<file path="src/rtl/gpr_wb_arbiter.sv">
`default_nettype none
// ============================================================================
// Module   : gpr_wb_arbiter
// Purpose  : Shares the single GPR write port between pipeline write-back
//            and a FIFO-buffered auxiliary requester. Reports pending
//            buffered destinations to ID and requests a stall on starvation.
// Revision : 1.0 - initial release
// ============================================================================
module gpr_wb_arbiter #(
  parameter int DEPTH      = 4,
  parameter int STARVE_MAX = 8
) (
  input  logic        clk,
  input  logic        reset,
  input  logic        i_pipe_we,
  input  logic [4:0]  i_pipe_wa,
  input  logic [31:0] i_pipe_wd,
  input  logic        i_aux_valid,
  output logic        o_aux_ready,
  input  logic [4:0]  i_aux_wa,
  input  logic [31:0] i_aux_wd,
  output logic        o_gpr_we,
  output logic [4:0]  o_gpr_wa,
  output logic [31:0] o_gpr_wd,
  input  logic [4:0]  i_rs_q,
  input  logic [4:0]  i_rt_q,
  output logic        o_rs_pending,
  output logic        o_rt_pending,
  output logic        o_pipe_stall
);

  localparam int c_PTR_W = $clog2(DEPTH);
  localparam int c_CNT_W = $clog2(DEPTH) + 1;
  localparam int c_SC_W  = $clog2(STARVE_MAX + 1);
  localparam logic [c_CNT_W-1:0] c_FULL = c_CNT_W'(DEPTH);
  localparam logic [c_SC_W-1:0]  c_SMAX = c_SC_W'(STARVE_MAX);

  logic [c_PTR_W-1:0] r_rd_ptr;
  logic [c_PTR_W-1:0] r_wr_ptr;
  logic [c_CNT_W-1:0] r_count;
  logic [c_SC_W-1:0]  r_starve;
  logic [DEPTH-1:0]   r_vld;
  logic [4:0]         r_mem_wa [DEPTH];
  logic [31:0]        r_mem_wd [DEPTH];

  logic w_pipe_wr;
  logic w_deq;
  logic w_enq;
  logic w_rs_hit;
  logic w_rt_hit;

  // A pipeline write to r0 is no write at all; nothing reaches the port in reset.
  assign w_pipe_wr   = i_pipe_we && (i_pipe_wa != 5'd0) && !reset;
  assign w_deq       = !w_pipe_wr && (r_count != '0) && !reset;
  assign o_aux_ready = (r_count != c_FULL);
  // Requests to r0 are accepted (handshake completes) but never stored.
  assign w_enq       = i_aux_valid && o_aux_ready && (i_aux_wa != 5'd0);
  assign o_pipe_stall = (r_starve == c_SMAX);

  // Pointer, occupancy and entry-valid bookkeeping.
  always_ff @(posedge clk or posedge reset) begin
    if (reset) begin
      r_rd_ptr <= '0;
      r_wr_ptr <= '0;
      r_count  <= '0;
      r_vld    <= '0;
    end else begin
      if (w_deq) begin
        r_vld[r_rd_ptr] <= 1'b0;
        r_rd_ptr        <= r_rd_ptr + c_PTR_W'(1);
      end
      if (w_enq) begin
        r_vld[r_wr_ptr] <= 1'b1;
        r_wr_ptr        <= r_wr_ptr + c_PTR_W'(1);
      end
      case ({w_enq, w_deq})
        2'b10:   r_count <= r_count + c_CNT_W'(1);
        2'b01:   r_count <= r_count - c_CNT_W'(1);
        default: r_count <= r_count;
      endcase
    end
  end

  // Entry payload storage; contents are only meaningful where r_vld is set.
  always_ff @(posedge clk) begin
    if (w_enq) begin
      r_mem_wa[r_wr_ptr] <= i_aux_wa;
      r_mem_wd[r_wr_ptr] <= i_aux_wd;
    end
  end

  // Saturating count of consecutive cycles the FIFO head lost the port.
  always_ff @(posedge clk or posedge reset) begin
    if (reset) begin
      r_starve <= '0;
    end else if ((r_count == '0) || w_deq) begin
      r_starve <= '0;
    end else if (w_pipe_wr && (r_starve != c_SMAX)) begin
      r_starve <= r_starve + c_SC_W'(1);
    end
  end

  // Strict-priority write port mux: pipeline, then FIFO head, else idle.
  always_comb begin
    o_gpr_we = 1'b0;
    o_gpr_wa = 5'd0;
    o_gpr_wd = 32'd0;
    if (w_pipe_wr) begin
      o_gpr_we = 1'b1;
      o_gpr_wa = i_pipe_wa;
      o_gpr_wd = i_pipe_wd;
    end else if (w_deq) begin
      o_gpr_we = 1'b1;
      o_gpr_wa = r_mem_wa[r_rd_ptr];
      o_gpr_wd = r_mem_wd[r_rd_ptr];
    end
  end

  // Source-register hazard compare against every buffered entry, head included.
  always_comb begin
    w_rs_hit = 1'b0;
    w_rt_hit = 1'b0;
    for (int i = 0; i < DEPTH; i++) begin
      if (r_vld[i] && (r_mem_wa[i] == i_rs_q)) w_rs_hit = 1'b1;
      if (r_vld[i] && (r_mem_wa[i] == i_rt_q)) w_rt_hit = 1'b1;
    end
    o_rs_pending = w_rs_hit && (i_rs_q != 5'd0);
    o_rt_pending = w_rt_hit && (i_rt_q != 5'd0);
  end

endmodule
`default_nettype wire

</file>
<file path="config.mk">
export PLATFORM = ihp-sg13g2
export DESIGN_NAME = gpr_wb_arbiter
export DESIGN_NICKNAME = d
export VERILOG_FILES = /design/src/rtl/gpr_wb_arbiter.sv
export SDC_FILE = /design/constraint.sdc
export NUM_CORES = 1
export LEC_CHECK = 0
export BUFFER_PORTS_ARGS = -buffer_cell sg13g2_buf_2
export CORE_MARGIN = 24
export CORE_UTILIZATION = 50
export CTS_CLUSTER_SIZE = 5
export DETAILED_ROUTE_END_ITERATION = 7
export HOLD_SLACK_MARGIN = 0.03
export PLACE_DENSITY = 0.81
export SLEW_MARGIN = 25
export SYNTH_ARGS = -nofsm -noshare
export SYNTH_HDL_FRONTEND = slang
export SYNTH_SLANG_ARGS = --single-unit
</file>
<file path="constraint.sdc">
create_clock -name clk -period 1.6 [get_ports clk]
set_clock_uncertainty 0.1 [all_clocks]
set_input_delay 0.24 -clock clk [delete_from_list [all_inputs] [get_ports clk]]
set_output_delay 0.24 -clock clk [all_outputs]
set_load 0.05 [all_outputs]
</file>
# Word level (Yosys, flattened, before mapping)
# Memory sizes are Yosys's and may differ from the RTL's.
# Index checks and enable logic that the tools add are counted.
[classes]
n_eq_ne = 13
n_addsub = 5
n_bitwise = 3
order_cmp = 4
n_mux = 25
n_reduce_logical = 30
[ops]
columns = ["operator", "n"]
rows = [
  ["32-bit 2-to-1 mux", 2],
  ["5-bit equality test", 8],
  ["5-bit nonzero test", 4],
  ["1-bit logical AND", 19],
  ["4-bit 2-to-1 mux", 4],
  ["1-bit 2-to-1 mux", 14],
  ["5-bit 2-to-1 mux", 2],
  ["2-bit by 3-bit less-than comparator with 1-bit output (second input constant)", 2],
  ["3-bit case mux with 2 select lines", 1],
  ["2-bit by 1-bit adder with 2-bit output (second input constant)", 2],
  ["4-bit by 1-bit adder with 4-bit output (second input constant)", 1],
  ["4-bit AND", 1],
  ["1-bit demux with 2-bit select", 2],
  ["4-bit equality test (second input constant)", 1],
  ["2-bit by 1-bit >= comparator with 1-bit output (second input constant)", 2],
  ["4-bit != test (second input constant)", 1],
  ["4-bit NOT", 1],
  ["4-bit OR", 1],
  ["2-bit nonzero test", 2],
  ["3-bit by 1-bit adder with 3-bit output (second input constant)", 1],
  ["3-bit zero test", 1],
  ["3-bit != test (second input constant)", 1],
  ["3-bit nonzero test", 1],
  ["3-bit by 1-bit subtractor with 3-bit output (second input constant)", 1],
  ["4 further kinds", 5],
]
[totals]
register_bits = 15
word_cells = 87
mem_bits_rw = 148
out_inout_bits = 42
memories = 2
input_bits = 88
[mem_list]
columns = ["memory", "words", "width", "read_ports", "rd_clocked_by_memory_dff", "write_ports", "line", "text"]
rows = [
  ["r_mem_wd", 4, 32, 1, 0, 1, "44", "logic [31:0] r_mem_wd [DEPTH];"],
  ["r_mem_wa", 4, 5, 5, 0, 1, "43", "logic [4:0] r_mem_wa [DEPTH];"],
]

# Longest topological paths before layout
# Gate-level depths: netlist (run 1).
[depth]
word_depth = 9
mapped_depth = 10
ltp_nobuf = 5

# Worst setup path after synthesis (run 1)
# Ideal clock, no wire load.
[synth_timing]
path_kind = "register -> output"
startpoint = "reg r_rd_ptr[1]"
endpoint = "out o_gpr_wd[12]"
path_slack_ps = 109
path_stages_with_launch = 6
arrival_time_ps = 1151
required_time_ps = 1260
path_buffers = 2
path_cell_list = "dfrbpq_1 buf_2 buf_1 mux4_1 a22oi_1 inv_1"
[synth_via]
elab_chain_len = 3
[synth_lines]
columns = ["element", "line", "text"]
rows = [
  ["start, declared", "38", "logic [c_PTR_W-1:0] r_rd_ptr;"],
  ["start signal, assigned", "70", "r_rd_ptr <= r_rd_ptr + c_PTR_W'(1);"],
  ["memory read 4 x 32 bit", "n/a", ""],
  ["32-bit 2-to-1 mux", "112", "end else if (w_deq) begin"],
  ["32-bit 2-to-1 mux", "108", "if (w_pipe_wr) begin"],
  ["end, declared", "24", "output logic [31:0] o_gpr_wd,"],
]
# Every way passes these cells.

# Final worst setup path (run 1)
[layout_timing]
startpoint = "reg r_rd_ptr[1]"
endpoint = "out o_gpr_wd[25]"
# The elaborated chain is that of the path after synthesis.

==> results of run 1 <==
final cells by class:
type / count / share of cell area, %
Clock inverter: 3 / 0.0782
Timing Repair Buffer: 270 / 19.0
Tie cell: 148 / 5.15
Sequential cell: 163 / 38.4
Clock buffer: 49 / 7.21
Inverter: 47 / 1.24
Multi-Input combinational cell: 348 / 28.9
registers in the layout, indices dropped and copies added, names as in the netlist:
name / cells
r_mem_wd: 128
r_mem_wa: 20
r_starve: 4
r_vld: 4
r_count: 3
r_rd_ptr: 2
r_wr_ptr: 2
per-stage QoR:
| stage | power, mW | TNS (ns) | setup WS [ns] | std cells | area, um^2 |
|---|---|---|---|---|---|
| 3_3_place_gp | 14.9 | -1.02 | -0.0583 | 912 | 17700 |
| 2_1_floorplan | 13.3 | 0 | 0.109 | 756 | 15900 |
| 4_1_cts | 20.0 | -0.828 | -0.0603 | 1011 | 20400 |
| 6_report | 20.4 | -0.199 | -0.0398 | 1028 | 20900 |
| 3_5_place_dp | 15.0 | -1.80 | -0.101 | 912 | 17700 |
| 5_1_grt | 21.2 | -3.19 | -0.126 | 1028 | 20900 |
power by group through the flow:
stage / Clock (mW) / Sequential [mW] / Combinational, mW
after floorplan: 0 / 8.87 / 4.46
after global placement: 0 / 9.20 / 5.70
after detailed placement: 0 / 9.26 / 5.78
after CTS: 4.34 / 9.26 / 6.44
after global routing: 4.52 / 9.43 / 7.20
final: 4.31 / 9.27 / 6.81
worst min path at each step:
stage           startpoint              to  slack [ns]  cells past startpoint
3_5_place_dp    r_count[2]      r_count[2]        0.20                      1
2_1_floorplan   r_count[2]      r_count[2]        0.18                      1
4_1_cts        i_aux_wa[4]  r_mem_wa[0][4]        0.06                      3
5_1_grt        i_aux_wa[4]  r_mem_wa[0][4]        0.06                      3
6_report       i_aux_wa[3]  r_mem_wa[2][3]        0.08                      3
3_3_place_gp    r_count[2]      r_count[2]        0.20                      1
worst min-delay path, stage by stage:
cell    delay, ns
buf_2        0.06
buf_1        0.10
mux2_1       0.12
kinds of logic after synthesis:
family | count (synthesis)
other | 1
xor gates and xnor gates | 51
DFF | 163
AOI/OAI and AO/OA | 48
muxes | 185
and+or+nand+nor | 64
buffers and inverters | 97
cell usage in the layout, fill, tap and decap left out, types with 3 or more instances in the layout:
master         instances
mux2_1               148
tiehi                148
dfrbpq_1             144
buf_2                104
buf_8                 83
inv_1                 48
buf_1                 42
mux4_1                37
a22oi_1               37
xor2_1                36
dlygate4sd3_1         33
buf_16                29
buf_4                 28
dfrbpq_2              19
xnor2_1               15
nand3_1               11
nor2_1                 8
o21ai_1                7
nand2_1                7
nor4_2                 7
nor4_1                 5
and2_1                 5
nand2b_1               4
a21oi_1                3
nand4_1                3
nor2b_1                3
per-layer routing:
metal	vias to the layer above	global-route usage (%)
Metal1	3037	-
Metal5	-	0
Metal4	0	0.0546
Metal3	106	12.9
Metal2	2675	21.4
repair_timing:
item,4_1_cts,5_1_grt
endpoints found under the hold margin,132,0
hold buffers,33,0
setup buffers,14,20
endpoints found under the setup margin,40,88
pin swaps,11,16
gates resized for setup,100,39
==> results.json, run 1 <==
{
  "vias": 5818,
  "die_w_um": 220,
  "criticalPathCategory": "flip-flop to primary output",
  "start_util_pct": 51.8,
  "p_leak_nw": 701,
  "slew_viol_final": 0,
  "multi_input_area_mm2": 0.00603,
  "synthCells": 609,
  "syn_area_mm2": 0.0148,
  "setup_viol": 12,
  "clk_pin_slew_ns": 0.03,
  "rows": 44,
  "hpwl_um": 21200,
  "violations": "fanout limit, setup timing",
  "cpPeakStageDelay_ns": 0.26,
  "powerDensity_mw_per_mm2": 977,
  "synth_ff_type": "dfrbpq_1",
  "drt-initial-drc-count": 291,
  "hold_viol_final": 0,
  "synthSimpleGateAreaFrac_pct": 4.06,
  "cts_buffer_depth": 3,
  "clock_power_share_pct": 21.1,
  "synth_common_cells": "163 x dfrbpq_1, 148 x mux2_1, 47 x inv_1",
  "reg2reg_slack_ns": 0.14,
  "core_area_mm2": 0.0286,
  "r2r-start": "r_count[0]",
  "post_drt_wl_per_cell_um": 29.8,
  "relSlewSlack_pct": 91.9,
  "status": "finished, violations left",
  "synth_area_leader_cell": "dfrbpq_1",
  "insertion_delay_ns": 0.37,
  "num_antenna_cells": 0,
  "top_layer": "Metal4",
  "die_y_um": 220,
  "cts-root-buf": "buf_8",
  "p_sw_share_pct": 23.9,
  "tightest_slew_ns": 0.202,
  "rsz0062_at_grt": "true",
  "cts_sinks": 163,
  "maxCapViolations": 0,
  "fin_util_pct": 73.0,
  "synth.distinct_cells": 32,
  "finalNetCount": 1115,
  "critPathSlowestCell": "mux4_1",
  "fmax_ghz": 0.610,
  "ios": 130,
  "ys_warn_count": 1,
  "synth.area.mux_share_pct": 27.7,
  "antenna_left": 0,
  "seqCellArea_mm2": 0.00802,
  "routed_via_density": 5.66,
  "synth_comb_area_leader": "multiplexers",
  "critical_path_required_ns": 1.26,
  "critPathBufInv": 3,
  "ys_ff_latch": 163,
  "synth-compound-area-share_pct": 3.42,
  "synth_area_leaders": "dfrbpq_1 54%, mux2_1 18%, mux4_1 9.5%",
  "power_frac_comb_pct": 33.4,
  "cp_max_fo": 8,
  "port_buffers": 129,
  "crit_path_cell_trace": "buf_4 -> mux4_1 -> a22oi_1 -> inv_1 -> buf_8",
  "fillers": 1104,
  "hp-class": "primary input to flip-flop",
  "grt_pass1_vias": 6286,
  "arrival_ns": 1.30,
  "gp_congestion": 0.563,
  "min_period_ns": 1.64,
  "reg2reg_to": "r_mem_wd[0][22]",
  "wl_um": 30700,
  "wl_metal4_um": 540,
  "grt_pass1_wl_um": 45700,
  "track_usage_pct": 8.37,
  "peakVddDrop_v": 0.00765,
  "period_share_pct": 102,
  "drv_fanout": 1,
  "dieArea_mm2": 0.0484,
  "area_growth_pct": 41.0,
  "synth_top_area_share_pct": 54.0,
  "antenna_found_initial": 0,
  "p_seq_share_pct": 45.5,
  "htree_levels": 5,
  "p_int_mw": 15.5,
  "synth.most_common_cell": "dfrbpq_1",
  "numCtsBuffers": 49,
  "cts_tree": "built",
  "ys_seq_area_share_pct": 54.0,
  "p_sw_mw": 4.86,
  "avgSynthCellArea_um2": 24.3,
  "cp-startpoint": "r_rd_ptr[1]",
  "synth_xor_area_share_pct": 5.00,
  "grt_max_degree": 17,
  "endpoint_kind": "primary output",
  "metal3_length_um": 13000,
  "drive_above_1_share_pct": 27.0,
  "endpoint": "o_gpr_wd[25]",
  "cp.depth": 5,
  "crit_family": "buffers and inverters",
  "startpoint_type": "flip-flop",
  "first_pass_iters": 4,
  "whs_ns": 0.0830,
  "grt.overflow.total": 0,
  "metal2_length_um": 17200,
  "drc": 0,
  "nWellTaps": 0,
  "reg2regPathDepth": 9,
  "worst_slack_ns": -0.0398
}
Note: power is estimated with default switching activity, not from simulation.
==> inputs of run 2 (changes only) <==
==> constraint.sdc (replaced) <==
create_clock -name clk -period 2.1 [get_ports clk]
set_clock_uncertainty 0.1 [all_clocks]
set_input_delay 0.315 -clock clk [delete_from_list [all_inputs] [get_ports clk]]
set_output_delay 0.315 -clock clk [all_outputs]
set_load 0.05 [all_outputs]
==> results.json, run 2 (synthesis results as in run 1) <==
{
  "cts_sinks": 163,
  "arrival_ns": 1.57,
  "reg2regPathDepth": 5,
  "violations": "fanout limit",
  "core_area_mm2": 0.0286,
  "wl_um": 27800,
  "r2r-start": "r_count[0]",
  "area_growth_pct": 26.6,
  "hold_viol_final": 0,
  "hp-class": "primary input to flip-flop",
  "die_w_um": 220,
  "fmax_ghz": 0.503,
  "cp_max_fo": 7,
  "peakVddDrop_v": 0.0265,
  "nWellTaps": 0,
  "antenna_found_initial": 0,
  "antenna_left": 0,
  "critical_path_required_ns": 1.68,
  "powerDensity_mw_per_mm2": 767,
  "first_pass_iters": 4,
  "cts_tree": "built",
  "reg2reg_slack_ns": 0.39,
  "clk_pin_slew_ns": 0.03,
  "largest_reg_flops": 128,
  "endpoint": "o_gpr_wd[5]",
  "grt_pass1_wl_um": 41800,
  "startpoint_type": "flip-flop",
  "grt_max_degree": 17,
  "setup_viol": 0,
  "num_antenna_cells": 0,
  "cts-root-buf": "buf_8",
  "p_int_mw": 11.0,
  "p_total_mw": 14.4,
  "min_period_ns": 1.99,
  "ios": 130,
  "reg2reg_to": "r_mem_wd[3][31]",
  "p_leak_nw": 765,
  "period_share_pct": 94.7,
  "routed_via_density": 5.55,
  "relSlewSlack_pct": 82.4,
  "cts_buffer_depth": 3,
  "die_y_um": 220,
  "cp-startpoint": "r_rd_ptr[1]",
  "p_seq_share_pct": 48.8,
  "power_frac_comb_pct": 28.4,
  "tightest_slew_ns": 0.442,
  "drt-initial-drc-count": 219,
  "track_usage_pct": 7.67,
  "port_buffers": 129,
  "rsz0062_at_grt": "true",
  "grt_pass1_vias": 5815,
  "drive_above_1_share_pct": 21.7,
  "drc": 0,
  "status": "finished, violations left",
  "final_common_cell": "dfrbpq_1",
  "start_util_pct": 51.8,
  "htree_levels": 5,
  "p_sw_mw": 3.38,
  "postCtsSetupRepairBufs": 0,
  "maxCapViolations": 0,
  "p_sw_share_pct": 23.5,
  "hpwl_um": 21100,
  "drv_fanout": 1,
  "slew_viol_final": 0,
  "top_register": "r_mem_wd",
  "finalNetCount": 1043,
  "vias": 5305,
  "post_drt_wl_per_cell_um": 29.0,
  "top_regs": "r_mem_wd: 128 flops, r_mem_wa: 20 flops",
  "rows": 44,
  "criticalPathCategory": "flip-flop to primary output",
  "dieArea_mm2": 0.0484,
  "endpoint_kind": "primary output",
  "gp_congestion": 0.556,
  "fin_util_pct": 65.5,
  "final_cell_mix": "163 x dfrbpq_1, 148 x mux2_1, 148 x tiehi",
  "insertion_delay_ns": 0.37,
  "grt.overflow.total": 0,
  "clock_power_share_pct": 22.8,
  "numCtsBuffers": 49
}
## run 2: cell types whose count changed in the layout (fill, tap and decap cells not counted), moves of 11 or more
cell           before  now
buf_8              83   40
buf_2             104  144
buf_4              28    3
dlygate4sd3_1      33   13
dfrbpq_1          144  163
dfrbpq_2           19    0
buf_16             29   16
buf_1              42   31
## run 2: metrics by stage
step | setup slack (ns) | hold WS, ns | TNS (ns) | instances | cell area, um^2
floorplan | 0.486 | 0.181 | 0 | 756 | 15900
global placement | 0.271 | 0.198 | 0 | 890 | 17000
detailed placement | 0.202 | 0.204 | 0 | 891 | 17000
CTS | 0.0658 | 0.0336 | 0 | 943 | 18500
global route | -0.0206 | 0.0301 | -0.0836 | 956 | 18700
finish | 0.111 | 0.0576 | 0 | 956 | 18700
## run 2: what timing repair did
item	CTS	global route
setup endpoints to repair	0	9
endpoints found under the hold margin	0	28
hold buffers	0	13
resized for setup	0	2
## run 2: metal layers
metal / wire (um) / vias to the layer above / global-route usage [%] / share of wire, %
Metal1: - / 2893 / - / -
Metal2: 14800 / 2352 / 18.5 / 53
Metal3: 12600 / 60 / 12.8 / 46
Metal4: 277 / 0 / 0 / 1.0
Metal5: 0 / - / 0 / 0
## run 2: how the worst min path moves through the flow
stage / start / slack, ns / cells past startpoint / endpoint
4_1_cts: i_aux_wd[20] / 0.03 / 2 / r_mem_wd[1][20]
2_1_floorplan: r_count[2] / 0.18 / 1 / r_count[2]
6_report: i_aux_wd[20] / 0.06 / 2 / r_mem_wd[1][20]
3_3_place_gp: r_count[2] / 0.20 / 1 / r_count[2]
3_5_place_dp: r_count[2] / 0.20 / 1 / r_count[2]
5_1_grt: i_aux_wd[31] / 0.03 / 2 / r_mem_wd[2][31]
## run 2: power groups by stage
| stage | Sequential, mW | Clock, mW | Combinational, mW |
|---|---|---|---|
| 2_1_floorplan | 6.76 | 0 | 3.40 |
| 3_3_place_gp | 7.02 | 0 | 4.01 |
| 3_5_place_dp | 7.06 | 0 | 4.05 |
| 4_1_cts | 7.03 | 3.30 | 4.09 |
| 5_1_grt | 7.14 | 3.46 | 4.37 |
| 6_report | 7.01 | 3.27 | 4.08 |
## run 2: worst max-delay path: stages, from the launching register on
cell	delay, ns
dfrbpq_1	0.26
buf_1	0.33
mux4_1	0.31
a22oi_1	0.11
inv_1	0.06
buf_2	0.15
## run 2: layout make-up
| cell class | instances | area [um^2] |
|---|---|---|
| Multi-Input combinational cell | 348 | 5940 |
| Timing Repair Buffer | 198 | 1950 |
| Inverter | 47 | 256 |
| Clock inverter | 3 | 16.3 |
| Clock buffer | 49 | 1500 |
| Tie cell | 148 | 1070 |
| Fill cell | 1304 | 9850 |
| Sequential cell | 163 | 7990 |
